==> src/rtl/adder_settle_monitor.sv <==
// Response-side settle monitor for WIDTH-bit gate-level adders: measures cycles from each
// input transition until {dut_c,dut_s} matches the golden sum. Optional macro: GLITCH_CHECK_EN.
module adder_settle_monitor #(
    parameter int WIDTH   = 3,
    parameter int TIMEOUT = 63,
    parameter int CNT_W   = 8
) (
    input  logic               clk,
    input  logic               rst_n,
    input  logic               en,
    input  logic [WIDTH-1:0]   a,
    input  logic [WIDTH-1:0]   b,
    input  logic               c0,
    input  logic [WIDTH-1:0]   dut_s,
    input  logic               dut_c,
    output logic               settle_valid,
    output logic [CNT_W-1:0]   settle_cycles,
    output logic [CNT_W-1:0]   max_delay,
    output logic [2*WIDTH:0]   worst_from,
    output logic [2*WIDTH:0]   worst_to,
    output logic [15:0]        trans_count,
    output logic               timeout_err,
    output logic               mismatch
);

    localparam int IN_W = 2*WIDTH + 1;

    typedef enum logic [1:0] {
        IDLE     = 2'd0,
        STABLE   = 2'd1,
        SETTLING = 2'd2
    } state_t;

    state_t            state_q, state_d;
    logic [IN_W-1:0]   in_cur, in_q;
    logic [IN_W-1:0]   from_q, to_q;
    logic [IN_W-1:0]   rep_from, rep_to;
    logic [CNT_W-1:0]  cnt_q, cnt_d;
    logic [WIDTH:0]    golden;
    logic              transition;
    logic              match;
    logic              start;
    logic              report;
    logic [CNT_W-1:0]  report_val;
    logic              timeout_set;
`ifdef GLITCH_CHECK_EN
    logic              glitch_set;
`endif

    assign in_cur     = {a, b, c0};
    assign transition = (in_cur != in_q);
    assign golden     = {1'b0, a} + {1'b0, b} + {{WIDTH{1'b0}}, c0};
    assign match      = ({dut_c, dut_s} == golden);

    // A zero-cycle report happens at the transition edge itself, before from_q/to_q load.
    assign rep_from = start ? in_q   : from_q;
    assign rep_to   = start ? in_cur : to_q;

    // NOTE: every signal gets a default before the case so no path leaves it unassigned (no latches).
    always_comb begin
        state_d     = state_q;
        cnt_d       = cnt_q;
        start       = 1'b0;
        report      = 1'b0;
        report_val  = '0;
        timeout_set = 1'b0;
`ifdef GLITCH_CHECK_EN
        glitch_set  = 1'b0;
`endif
        case (state_q)
            IDLE: begin
                if (en) state_d = STABLE;
            end
            STABLE, SETTLING: begin
                if (!en) begin
                    state_d = IDLE;
                end else if (transition) begin
                    // A transition during SETTLING abandons the old measurement and restarts.
                    start = 1'b1;
                    if (match) begin
                        report     = 1'b1;
                        report_val = '0;
                        cnt_d      = '0;
                        state_d    = STABLE;
                    end else begin
                        cnt_d   = CNT_W'(1);
                        state_d = SETTLING;
                    end
                end else if (state_q == SETTLING) begin
                    if (match) begin
                        report     = 1'b1;
                        report_val = cnt_q;
                        state_d    = STABLE;
                    end else if (cnt_q == CNT_W'(TIMEOUT)) begin
                        timeout_set = 1'b1;
                        state_d     = STABLE;
                    end else begin
                        cnt_d = cnt_q + CNT_W'(1);
                    end
                end else begin
`ifdef GLITCH_CHECK_EN
                    glitch_set = !match;
`endif
                end
            end
            default: state_d = IDLE;
        endcase
    end

    // NOTE: sequential state uses non-blocking assignments so all registers update from pre-edge values.
    always_ff @(posedge clk or negedge rst_n) begin
        if (!rst_n) begin
            state_q       <= IDLE;
            in_q          <= '0;
            cnt_q         <= '0;
            from_q        <= '0;
            to_q          <= '0;
            settle_valid  <= 1'b0;
            settle_cycles <= '0;
            max_delay     <= '0;
            worst_from    <= '0;
            worst_to      <= '0;
            trans_count   <= '0;
            timeout_err   <= 1'b0;
        end else begin
            state_q      <= state_d;
            in_q         <= in_cur;
            cnt_q        <= cnt_d;
            settle_valid <= report;
            if (start) begin
                from_q <= in_q;
                to_q   <= in_cur;
                if (trans_count != 16'hFFFF) trans_count <= trans_count + 16'd1;
            end
            if (report) begin
                settle_cycles <= report_val;
                // Strict compare: on a tie the earliest worst transition is kept.
                if (report_val > max_delay) begin
                    max_delay  <= report_val;
                    worst_from <= rep_from;
                    worst_to   <= rep_to;
                end
            end
            if (timeout_set) timeout_err <= 1'b1;
        end
    end

`ifdef GLITCH_CHECK_EN
    always_ff @(posedge clk or negedge rst_n) begin
        if (!rst_n)          mismatch <= 1'b0;
        else if (glitch_set) mismatch <= 1'b1;
    end
`else
    assign mismatch = 1'b0;
`endif

endmodule

==> config.mk <==
export PLATFORM = asap7
export DESIGN_NAME = adder_settle_monitor
export DESIGN_NICKNAME = d
export VERILOG_FILES = /design/src/rtl/adder_settle_monitor.sv
export SDC_FILE = /design/constraint.sdc
export NUM_CORES = 1
export LEC_CHECK = 0
export BUFFER_PORTS_ARGS = -buffer_cell BUFx2_ASAP7_75t_R
export CAP_MARGIN = 20
export CORE_MARGIN = 0.75
export CORE_UTILIZATION = 40
export CORNER = TC
export DETAILED_ROUTE_END_ITERATION = 8
export PLACE_DENSITY = 0.65
export SYNTH_ARGS = -nofsm -noshare
export SYNTH_HDL_FRONTEND = slang
export SYNTH_SLANG_ARGS = --single-unit
==> constraint.sdc <==
# times in ps, capacitances in fF
create_clock -name clk -period 520 [get_ports clk]
set_input_delay 52 -clock clk [delete_from_list [all_inputs] [get_ports clk]]
set_output_delay 52 -clock clk [all_outputs]
set_load 1 [all_outputs]
### Yosys cells after proc, flatten, opt, wreduce, memory -nomap -nowiden

Index checks and enable logic that the tools add are counted.
W data, S select, Z words.

| storage, ports and cells | value |
|---|---|
| input bits | 14 |
| register bits after elaboration | 79 |
| output and inout bits | 49 |
| logic and storage cells | 69 |

| cells by class | value |
|---|---|
| equal/unequal tests | 11 |
| add/subtract/negate cells | 4 |
| magnitude comparators | 1 |
| multiplexer cells | 34 |
| reduce and logical (&&, ||, !) cells | 7 |

Operator list:

| operator | count |
|---|---|
| $mux W8 | 9 |
| $add A16 B1 Y16 const B | 1 |
| $ne A16 B16 Y1 const B | 1 |
| $mux W1 | 15 |
| $mux W2 | 7 |
| $mux W7 | 2 |
| $add A8 B1 Y8 const B | 1 |
| $eq A8 B6 Y1 const B | 1 |
| $gt A8 B8 Y1 | 1 |
| $ne A7 B7 Y1 | 1 |
| $ne A2 B2 Y1 const B | 3 |
| $ne A5 B5 Y1 const B | 1 |
| $reduce_and A5 Y1 | 1 |
| $add A3 B3 Y4 | 1 |
| $add A4 B1 Y4 | 1 |
| $eq A4 B4 Y1 | 1 |
| $ne A4 B4 Y1 const B | 1 |
| $pmux W2 S2 | 1 |
| $reduce_and A2 Y1 | 2 |
| $reduce_and A3 Y1 | 1 |
| $eq A2 B1 Y1 const B | 1 |
| $eq A2 B2 Y1 const B | 1 |
| $logic_not A2 Y1 | 1 |
| $reduce_bool A2 Y1 | 1 |
| $reduce_or A2 Y1 | 1 |

### Longest topological paths before layout

Gate-level depths: netlist (run 1).

| logic depth | value |
|---|---|
| depth in word-level cells | 10 |
| mapped depth | 13 |
| mapped depth without buffers | 11 |

### Worst setup path after synthesis (run 1)

No wires, ideal clock.

| path | value |
|---|---|
| path type | input-to-reg |
| start point | input b[0] |
| end point | register cnt_q[7] |
| cell stages on the path | 11 |
| slack | 45.3 ps |
| buffers on the path | 0 |
| library setup time | 18.8 ps |
| arrival time | 456.0 ps |
| required time | 501.2 ps |
| cells stage by stage | FAx1 > FAx1 > XNOR2x2 > OA211x2 > NAND2x1 > OAI21x1 > AO32x1 > OR5x1 > OR3x1 > XNOR2x2 > AND2x2 |

| between the ends | value |
|---|---|
| longest elaborated chain between the ends | 5 |
| elaborated cells between the ends (all ways) | 9 |
| classes of those cells | 2 x add/sub; 4 x eq/ne; 1 x mux; 2 x reduce/logical |

Ends and longest elaborated chain:

| what | RTL line | RTL |
|---|---|---|
| start, declared | 12 | `input logic [WIDTH-1:0] b,` |
| $add A3 B3 Y4 | 52 | `assign golden = {1'b0, a} + {1'b0, b} + {{WIDTH{1'b0}}, c0};` |
| $add A4 B1 Y4 | 52 |  |
| $eq A4 B4 Y1 | 53 | `assign match = ({dut_c, dut_s} == golden);` |
| $ne A2 B2 Y1 (no source line) | - |  |
| $reduce_and A5 Y1 (no source line) | - |  |
| end signal, assigned | 128 | `cnt_q <= cnt_d;` |
| end, declared | 38 | `logic [CNT_W-1:0] cnt_q, cnt_d;` |

Several ways; a longest one is shown, not always the timed one.
A chain may end at the register's enable or synchronous reset.

### Worst setup path in the final report (run 1)

| path | value |
|---|---|
| start point | input c0 |
| end point | register worst_from[1] |

| between the ends | value |
|---|---|
| longest elaborated chain between the ends | 9 |
| elaborated cells between the ends (all ways) | 19 |
| classes of those cells | 1 x add/sub; 1 x order compare; 2 x eq/ne; 14 x mux; 1 x reduce/logical |

Ends and longest elaborated chain:

| what | RTL line | RTL |
|---|---|---|
| start, declared | 13 | `input logic c0,` |
| $add A4 B1 Y4 | 52 |  |
| $eq A4 B4 Y1 | 53 |  |
| $mux W8 | 90 | `if (match) begin` |
| $mux W8 | 89 | `end else if (state_q == SETTLING) begin` |
| $mux W8 | 77 | `end else if (transition) begin` |
| $mux W8 | 75 | `if (!en) begin` |
| $mux W8 | 70 | `case (state_q)` |
| $gt A8 B8 Y1 | 138 | `if (report_val > max_delay) begin` |
| $reduce_and A2 Y1 (no source line) | - |  |
| end signal, assigned | 140 | `worst_from <= rep_from;` |
| end, declared | 19 | `output logic [2*WIDTH:0] worst_from,` |

Several ways; a longest one is shown, not always the timed one.

==> flow_metrics.py, run 1 <==
metrics = {
    "outcome": {
        "status": "finished clean",
    },
    "clock_network": {
        "postCtsSetupBuffers": 0,
        "cts_buffers": 9,
        "clk_latency_ps": 64,
        "htree_levels": 3,
        "cts_resized": 0,
        "path_clk_slew_ps": 24,
        "cts_tree": "built",
        "clockBufferDepth": 2,
        "clockRootBuffer": "BUFx4",
        "clkSinkCount": 79,
        "hold_buffers": 5,
    },
    "final_layout": {
        "antenna_cells": 0,
        "stdcell_count": 672,
        "fin_area_um2": 75.6,
        "syn2layout_area_growth_pct": 18.0,
        "drive_gt1_share_pct": 31.4,
        "utilization_pct": 48.1,
        "nets": 591,
        "mostFrequentLayoutCells": "79 x DFFASRHQNx1, 79 x TIEHIx1, 74 x INVx1, 68 x BUFx2, 31 x AOI21x1",
        "fillerInstances": 799,
    },
    "detailed_routing": {
        "m4_length_um": 96,
        "wl_m3_um": 576,
        "wl_m2_um": 466,
        "wirelength_mm": 1.18,
        "vias": 4271,
        "drc_errors": 0,
        "antenna_left": 0,
        "wl_per_cell_um": 1.75,
        "drt-pass1-iter-count": 4,
        "vias_per_cell": 6.36,
        "initialDrtViolationCount": 91,
    },
    "sta": {
        "fin_ws_ps": 50.7,
        "fmax_mhz": 2130,
        "relSlewSlack_pct": 47.8,
        "skew_ps": 4.70,
        "fin_crit_ps": 469,
        "drv_slew": 0,
        "report.final.setup_viol": 0,
        "timing.hold.ws_ps": 0.822,
        "fin_crit_sh_pct": 90.3,
        "finalHoldViolCount": 0,
        "rsz0062_at_grt": "false",
        "tightest_slew_ps": 167,
    },
    "global_routing": {
        "grt_pass1_vias": 4038,
        "grtUsageTotal_pct": 7.56,
        "grt_max_degree": 54,
        "grt-ovfl-total": 0,
        "grt_pass1_wl_mm": 1.91,
    },
    "floorplan": {
        "core_area_um2": 157,
        "die_w_um": 14.1,
        "rows": 46,
        "initial_core_util_pct": 40.8,
        "die_height_um": 14.1,
        "dieArea_um2": 200,
        "io_pins": 63,
    },
    "logic_synthesis": {
        "synth-compound-area-share_pct": 15.4,
        "synth.area.top_cells": "DFFASRHQNx1 47%, AOI21x1 5.6%, INVx1 5.1%, AND4x1 3.5%, NAND2x1 3.4%",
        "synth_largest_area_cell": "DFFASRHQNx1",
        "ys_ff_latch": 79,
        "synth-simple-area-share_pct": 20.8,
        "ys_seq_area_share_pct": 46.8,
        "ys_types": 45,
        "synth_top_area_share_pct": 46.8,
        "synth_comb_area_leader": "simple AND/OR/NAND/NOR gates",
        "synth_xor_area_share_pct": 7.18,
        "synthCells": 427,
        "synth-adder-area-share_pct": 1.05,
        "syn_avg_cell_area_um2": 0.150,
        "ys_warn_count": 1,
        "syn_area_um2": 64.0,
    },
    "place": {
        "hpwl_um": 898,
        "placed_cell_area_um2": 73.6,
        "gp_congestion": 0.574,
        "dp_slack_ps": -1.33,
        "place_inst": 651,
        "port_buffers": 61,
    },
    "pwr": {
        "power_density_mw_per_mm2": 6670,
        "ir_drop_mv": 1.62,
        "p_leak_nw": 57.0,
    },
    "hold_path": {
        "min_path_type": "in2async",
    },
    "worst_setup_path": {
        "worstSetupEndpointType": "register",
        "cp.required_ps": 574,
        "crit_path_start_kind": "input pin",
        "critPathMaxFanout": 21,
        "arrival_ps": 523,
        "timing_worst_setup_path_type": "in2reg",
    },
    "job": {
        "cap_violations": 0,
    },
}
registers in the layout (all words and copies together), names as in the netlist:
signal,flops
trans_count,16
settle_valid,1
worst_from,7
from_q,7
max_delay,8
timeout_err,1
settle_cycles,8
worst_to,7
state_q,2
cnt_q,8
in_q,7
to_q,7
per-layer routing:
metal  part of all wire, %  vias to the layer above  GRT usage [%]
M2                      40                     2411           17.5
M3                      49                      204           14.8
M5                     3.1                        0           2.28
M6                       0                        0              0
M4                     8.2                       44           2.53
M1                       -                     1612              -
M7                       0                        -              0
worst paths after layout:
path / cells after the start / end / slack (ps) / startpoint
hold reg to reg: 1 / settle_cycles[5]$_DFFE_PN0P_ / 55 / settle_cycles[5]$_DFFE_PN0P_
setup / recovery: 13 / worst_from[1]$_DFFE_PN0P_ / 51 / c0
min in group clk: 2 / in_q[0]$_DFF_PN0_ / 10 / c0
hold / removal: 1 / cnt_q[3]$_DFFE_PN0P_ / 0.8 / rst_n
setup reg to reg: 9 / worst_from[1]$_DFFE_PN0P_ / 90 / in_q[0]$_DFF_PN0_
max in group asynchronous: 2 / worst_from[0]$_DFFE_PN0P_ / 387 / rst_n
cell usage after synthesis, drive strengths merged:
library cell,n
AND2,19
AND3,15
AND4,27
AND5,1
AO21,11
AO211,2
AO22,1
AO31,3
AO32,1
AOI21,31
AOI211,1
AOI22,1
AOI221,1
BUF,19
DFFASRHQN,79
FA,2
INV,76
MAJ,2
NAND2,26
NAND3,2
NOR2,3
OA21,12
OA211,4
OAI21,13
OAI22,1
OR2,13
OR3,17
OR4,10
OR5,4
TIEHI,1
TIELO,1
XNOR2,13
XOR2,15
per-stage QoR:
stage               setup TNS, ps  power [mW]
floorplan                       0       0.361
global placement                0       0.396
detailed placement          -5.66       0.399
CTS                             0       0.507
global route                    0       0.524
finish                          0       0.504
power by group:
part           switching (mW)  internal, mW  total (mW)  leakage [nW]
Combinational          0.0768        0.0779       0.155          40.6
Clock                  0.0635        0.0467       0.110          1.93
Sequential             0.0334         0.206       0.239          14.4
Total                   0.174         0.331       0.504          57.0
cells by family after synthesis:
logic type / Yosys count
buffers and inverters: 95
other: 2
XOR/XNOR: 28
AO/OA/AOI/OAI: 82
AND/OR/NAND/NOR: 137
adder cells (fa/ha/maj): 4
flip-flops: 79
cell type report:
cell class,instances,area (um^2),share of cell area (%)
repair buffers,78,5.98,7.91
multi-input cells,251,28.5,37.7
inverters,76,3.35,4.44
clock inverters,4,0.350,0.463
flip-flops and latches,79,29.9,39.6
tie cells,80,3.50,4.63
well taps,92,2.68,3.55
clock buffers,12,1.27,1.68
worst max-delay path, cell delays in order:
cell and delay [ps]:
BUFx2 15, BUFx2 25, FAx1 37, FAx1 59, XNOR2x2 41, OA211x2 39, AND2x2 32, AND3x1 33
AND2x2 30, OA211x2 32, AO211x2 38, NAND3x2 64, AOI21x1 21
No activity file was read; power rests on OpenSTA's default activity.
==> inputs of run 2 (changes only) <==
--- a/config.mk
+++ b/config.mk
@@ -7,11 +7,13 @@
 export LEC_CHECK = 0
 export BUFFER_PORTS_ARGS = -buffer_cell BUFx2_ASAP7_75t_R
 export CAP_MARGIN = 20
+export CELL_PAD_IN_SITES_DETAIL_PLACEMENT = 0
+export CELL_PAD_IN_SITES_GLOBAL_PLACEMENT = 1
 export CORE_MARGIN = 0.75
 export CORE_UTILIZATION = 40
 export CORNER = TC
 export DETAILED_ROUTE_END_ITERATION = 8
-export PLACE_DENSITY = 0.65
+export PLACE_DENSITY = 0.76
 export SYNTH_ARGS = -nofsm -noshare
 export SYNTH_HDL_FRONTEND = slang
 export SYNTH_SLANG_ARGS = --single-unit
==> flow_metrics.py, run 2 (synthesis results as in run 1) <==
metrics = {
    "worst_setup_path": {
        "crit_path_start_kind": "input pin",
        "arrival_ps": 524,
        "timing_worst_setup_path_type": "in2reg",
        "worstSetupEndpointType": "register",
        "critPathMaxFanout": 22,
        "cp.required_ps": 575,
    },
    "hold_path": {
        "min_path_type": "in2reg",
    },
    "place": {
        "hpwl_um": 905,
        "placed_cell_area_um2": 73.6,
        "place_inst": 651,
        "gp_congestion": 0.542,
        "port_buffers": 61,
    },
    "final_layout": {
        "mostFrequentLayoutCells": "79 x DFFASRHQNx1, 79 x TIEHIx1, 74 x INVx1, 67 x BUFx2, 31 x AOI21x1",
        "seq_area_um2": 29.9,
        "fillerInstances": 811,
        "largest_reg_flops": 16,
        "nets": 593,
        "fin_area_um2": 76.4,
        "antenna_cells": 0,
        "top_register": "trans_count",
        "syn2layout_area_growth_pct": 19.3,
        "multi_input_area_um2": 28.5,
        "stdcell_count": 674,
        "drive_gt1_share_pct": 31.6,
    },
    "clock_network": {
        "clkSinkCount": 79,
        "path_clk_slew_ps": 25,
        "cts_buffers": 9,
        "clockRootBuffer": "BUFx4",
        "clockBufferDepth": 2,
        "cts_resized": 0,
        "htree_levels": 3,
        "cts_tree": "built",
        "clk_latency_ps": 64,
    },
    "sta": {
        "drv_slew": 0,
        "relSlewSlack_pct": 60.8,
        "finalHoldViolCount": 0,
        "tightest_slew_ps": 125,
        "fin_crit_sh_pct": 90.2,
        "fin_crit_ps": 469,
        "setup_tns_ps": 0,
        "report.final.setup_viol": 0,
        "skew_ps": 4.50,
        "rsz0062_at_grt": "false",
        "fmax_mhz": 2130,
    },
    "pwr": {
        "p_leak_nw": 58.3,
        "power_density_mw_per_mm2": 6840,
        "ir_drop_mv": 1.93,
    },
    "detailed_routing": {
        "initialDrtViolationCount": 107,
        "drt-pass1-iter-count": 4,
        "wl_per_cell_um": 1.79,
        "drc_errors": 0,
        "wirelength_mm": 1.20,
        "wl_m3_um": 587,
        "vias_per_cell": 6.35,
        "antenna_left": 0,
        "m4_length_um": 100,
        "wl_m2_um": 483,
        "vias": 4278,
    },
    "global_routing": {
        "grt-ovfl-total": 0,
        "grtUsageTotal_pct": 7.69,
        "grt_pass1_vias": 4031,
        "grt_max_degree": 80,
        "grt_pass1_wl_mm": 1.94,
    },
    "floorplan": {
        "rows": 46,
        "core_area_um2": 157,
        "die_height_um": 14.1,
        "io_pins": 63,
        "initial_core_util_pct": 40.8,
        "dieArea_um2": 200,
        "die_w_um": 14.1,
    },
    "outcome": {
        "status": "finished clean",
    },
    "job": {
        "cap_violations": 0,
    },
}
## run 2: path summary, 6_finish.rpt
kind                                         startpoint                           end  slack [ps]  cells after the start
max                                                a[0]       worst_to[4]$_DFFE_PN0P_          51                     13
min                                                  c0             in_q[0]$_DFF_PN0_          12                      2
max reg2reg                           in_q[4]$_DFF_PN0_       worst_to[0]$_DFFE_PN0P_          91                      9
min reg2reg                settle_cycles[3]$_DFFE_PN0P_  settle_cycles[3]$_DFFE_PN0P_          56                      1
max in group asynchronous                         rst_n    trans_count[8]$_DFFE_PN0P_         400                      3
min in group asynchronous                         rst_n  settle_cycles[5]$_DFFE_PN0P_          18                      2
## run 2: worst max-delay path: stages
cell and delay, ps:
BUFx2 15, BUFx2 26, FAx1 39, FAx1 61, XNOR2x2 41, OA211x2 38
AND2x2 31, AND5x1 35, MAJx2 33, AO31x2 23, OR2x6 37, NAND3x2 63
AOI21x1 21
## run 2: through the flow
step           hold WS (ps)  worst slack, ps  power [mW]  util, %
3_3_place_gp           56.2             10.2       0.397     46.9
5_1_grt                8.35             36.5       0.542     48.7
3_5_place_dp           57.0             4.20       0.400     46.9
4_1_cts                9.63             55.0       0.524     48.4
6_report               12.2             51.1       0.522     48.7
2_1_floorplan          30.8             45.3       0.361        -
## run 2: repair_timing
item                                   CTS  global route
endpoints found under the hold margin    6             0
setup buffers                            0             0
hold buffers                             6             0
## run 2: where the power goes
part           switching (mW)  total, mW  internal [mW]  leakage, nW
combinational          0.0779      0.157         0.0793         41.5
sequential             0.0338      0.240          0.206         14.4
clock                  0.0640      0.126         0.0615         2.43
total                   0.176      0.522          0.347         58.3
## run 2: cell type report
class / count / area share (%)
Tap cell: 92 / 3.51
Tie cell: 80 / 4.58
Clock inverter: 3 / 0.363
Timing Repair Buffer: 80 / 8.50
Multi-Input combinational cell: 251 / 37.3
Sequential cell: 79 / 39.2
Inverter: 76 / 4.39
Clock buffer: 13 / 2.16
## run 2: per-layer routing
layer	vias up	share of wire [%]	track usage, %
M1	1615	-	-
M2	2410	40	18.0
M3	209	49	14.9
M4	44	8.3	2.33
M5	0	2.7	2.49
M6	0	0	0
M7	-	0	0
==> inputs of run 3 (changes only) <==
--- a/config.mk
+++ b/config.mk
@@ -5,11 +5,12 @@
 export SDC_FILE = /design/constraint.sdc
 export NUM_CORES = 1
 export LEC_CHECK = 0
+export ABC_AREA = 0
 export BUFFER_PORTS_ARGS = -buffer_cell BUFx2_ASAP7_75t_R
 export CAP_MARGIN = 20
 export CELL_PAD_IN_SITES_DETAIL_PLACEMENT = 0
 export CELL_PAD_IN_SITES_GLOBAL_PLACEMENT = 1
-export CORE_MARGIN = 0.75
+export CORE_MARGIN = 1.5
 export CORE_UTILIZATION = 40
 export CORNER = TC
 export DETAILED_ROUTE_END_ITERATION = 8
==> flow_metrics.py, run 3 (synthesis results as in run 1) <==
metrics = {
    "outcome": {
        "status": "finished clean",
    },
    "worst_setup_path": {
        "cp.required_ps": 565,
        "crit_slowest_cell": "FAx1",
        "arrival_ps": 517,
        "slowest_delay_ps": 61,
        "critPathMaxFanout": 22,
        "crit_path_start_kind": "input pin",
        "crit_chain": "BUFx2 -> BUFx2 -> FAx1 -> FAx1 -> XNOR2x2 -> OA211x2 -> NAND2x1 -> OR5x2 -> XNOR2x1 -> AND4x2 -> OR2x6 -> NAND3x2 -> AOI21x1",
        "timing_worst_setup_path_type": "in2reg",
        "r2r_cells": 9,
        "worstSetupEndpointType": "register",
    },
    "floorplan": {
        "core_area_um2": 157,
        "die_w_um": 15.6,
        "initial_core_util_pct": 40.8,
        "die_height_um": 15.6,
        "io_pins": 63,
        "dieArea_um2": 245,
        "rows": 46,
    },
    "clock_network": {
        "postCtsSetupBuffers": 0,
        "clk_latency_ps": 65,
        "clkSinkCount": 79,
        "clockBufferDepth": 2,
        "cts_tree": "built",
        "cts_buffers": 9,
        "cts_resized": 0,
        "htree_levels": 3,
        "clockRootBuffer": "BUFx4",
        "path_clk_slew_ps": 27,
    },
    "sta": {
        "fmax_mhz": 2120,
        "timing.hold.ws_ps": 8.92,
        "rsz0062_at_grt": "false",
        "tightest_slew_ps": 207,
        "report.final.setup_viol": 0,
        "finalHoldViolCount": 0,
        "drv_slew": 0,
        "skew_ps": 5.19,
        "relSlewSlack_pct": 35.2,
        "fin_crit_sh_pct": 90.8,
        "fin_crit_ps": 472,
    },
    "global_routing": {
        "grt_max_degree": 60,
        "grt_pass1_vias": 4032,
        "grt_pass1_wl_mm": 1.99,
        "grt-ovfl-total": 0,
        "grtUsageTotal_pct": 6.23,
    },
    "final_layout": {
        "fillerInstances": 820,
        "largest_reg_flops": 16,
        "mostFrequentLayoutCells": "79 x DFFASRHQNx1, 79 x TIEHIx1, 74 x INVx1, 68 x BUFx2, 31 x AOI21x1",
        "seq_area_um2": 29.9,
        "utilization_pct": 48.4,
        "antenna_cells": 0,
        "syn2layout_area_growth_pct": 18.6,
        "drive_gt1_share_pct": 31.5,
        "multi_input_area_um2": 28.5,
        "top_register": "trans_count",
        "nets": 592,
    },
    "pwr": {
        "power_density_mw_per_mm2": 6760,
        "p_total_mw": 0.513,
        "p_leak_nw": 57.0,
        "ir_drop_mv": 1.69,
    },
    "detailed_routing": {
        "wl_per_cell_um": 1.81,
        "vias_per_cell": 6.34,
        "drc_errors": 0,
        "drt-pass1-iter-count": 4,
        "m4_length_um": 100,
        "highest_layer": "M5",
        "wl_m3_um": 576,
        "antenna_left": 0,
        "vias": 4269,
        "wl_m2_um": 491,
        "wirelength_mm": 1.22,
        "initialDrtViolationCount": 87,
    },
    "place": {
        "port_buffers": 61,
        "hpwl_um": 945,
        "gp_congestion": 0.523,
    },
    "hold_path": {
        "min_path_type": "in2reg",
        "whs_path_depth": 2,
    },
    "job": {
        "cap_violations": 0,
    },
}
-- run 3: changes by cell type in the layout (fill, tap and decap cells not counted) --
cell	before	now
BUFx8	3	1
CKINVDCx5p33	0	1
INVx4	0	2
INVx5	2	1
BUFx6f	2	1
BUFx24	1	0
BUFx2	67	68
-- run 3: final cells by class --
cell class / instances / area share [%]
Timing Repair Buffer: 79 / 7.88
Multi-Input combinational cell: 251 / 37.5
Sequential cell: 79 / 39.5
Clock buffer: 11 / 1.71
Tap cell: 92 / 3.53
Tie cell: 80 / 4.61
Clock inverter: 5 / 0.884
Inverter: 76 / 4.42
-- run 3: what timing repair did --
| action | in CTS | in global routing |
|---|---|---|
| endpoints found under the setup margin | 0 | 0 |
| hold endpoints to repair | 26 | 0 |
| hold buffers | 7 | 0 |
-- run 3: critical path: cells and delay by family --
family,cells,cell delay (ps)
buffers and inverters,2,42
AND/OR/NAND/NOR,5,188
adder cells (fa/ha/maj),2,99
AO/OA/AOI/OAI,2,61
XOR/XNOR,2,66
-- run 3: worst paths after layout --
kind                                               from                         to  slack (ps)
max in group asynchronous                         rst_n    timeout_err$_DFFE_PN0P_         365
worst max register to register        in_q[4]$_DFF_PN0_  worst_from[3]$_DFFE_PN0P_          89
worst max-delay path                               a[0]    worst_to[5]$_DFFE_PN0P_          48
worst min register to register  timeout_err$_DFFE_PN0P_    timeout_err$_DFFE_PN0P_          54
worst min-delay path                               b[0]          in_q[1]$_DFF_PN0_           9
min in group asynchronous                         rst_n     settle_valid$_DFF_PN0_          10
-- run 3: layer usage --
| metal | GRT usage (%) | up-vias |
|---|---|---|
| M7 | 0 | - |
| M2 | 14.3 | 2413 |
| M4 | 2.16 | 46 |
| M6 | 0 | 0 |
| M3 | 11.7 | 199 |
| M5 | 2.42 | 0 |
| M1 | - | 1611 |
-- run 3: stage by stage --
stage	std cells	cell area [um^2]	TNS, ps	worst slack, ps
after floorplan	505	67.4	0	45.3
after CTS	673	75.9	0	50.3
after global placement	650	73.4	0	0.469
final	673	75.9	0	47.9
after global routing	673	75.9	0	36.7
after detailed placement	650	73.4	-79.3	-6.08
-- run 3: report_power, final --
part / total [mW] / internal (mW) / switching, mW
sequential: 0.239 / 0.206 / 0.0336
combinational: 0.156 / 0.0780 / 0.0777
clock: 0.118 / 0.0508 / 0.0672
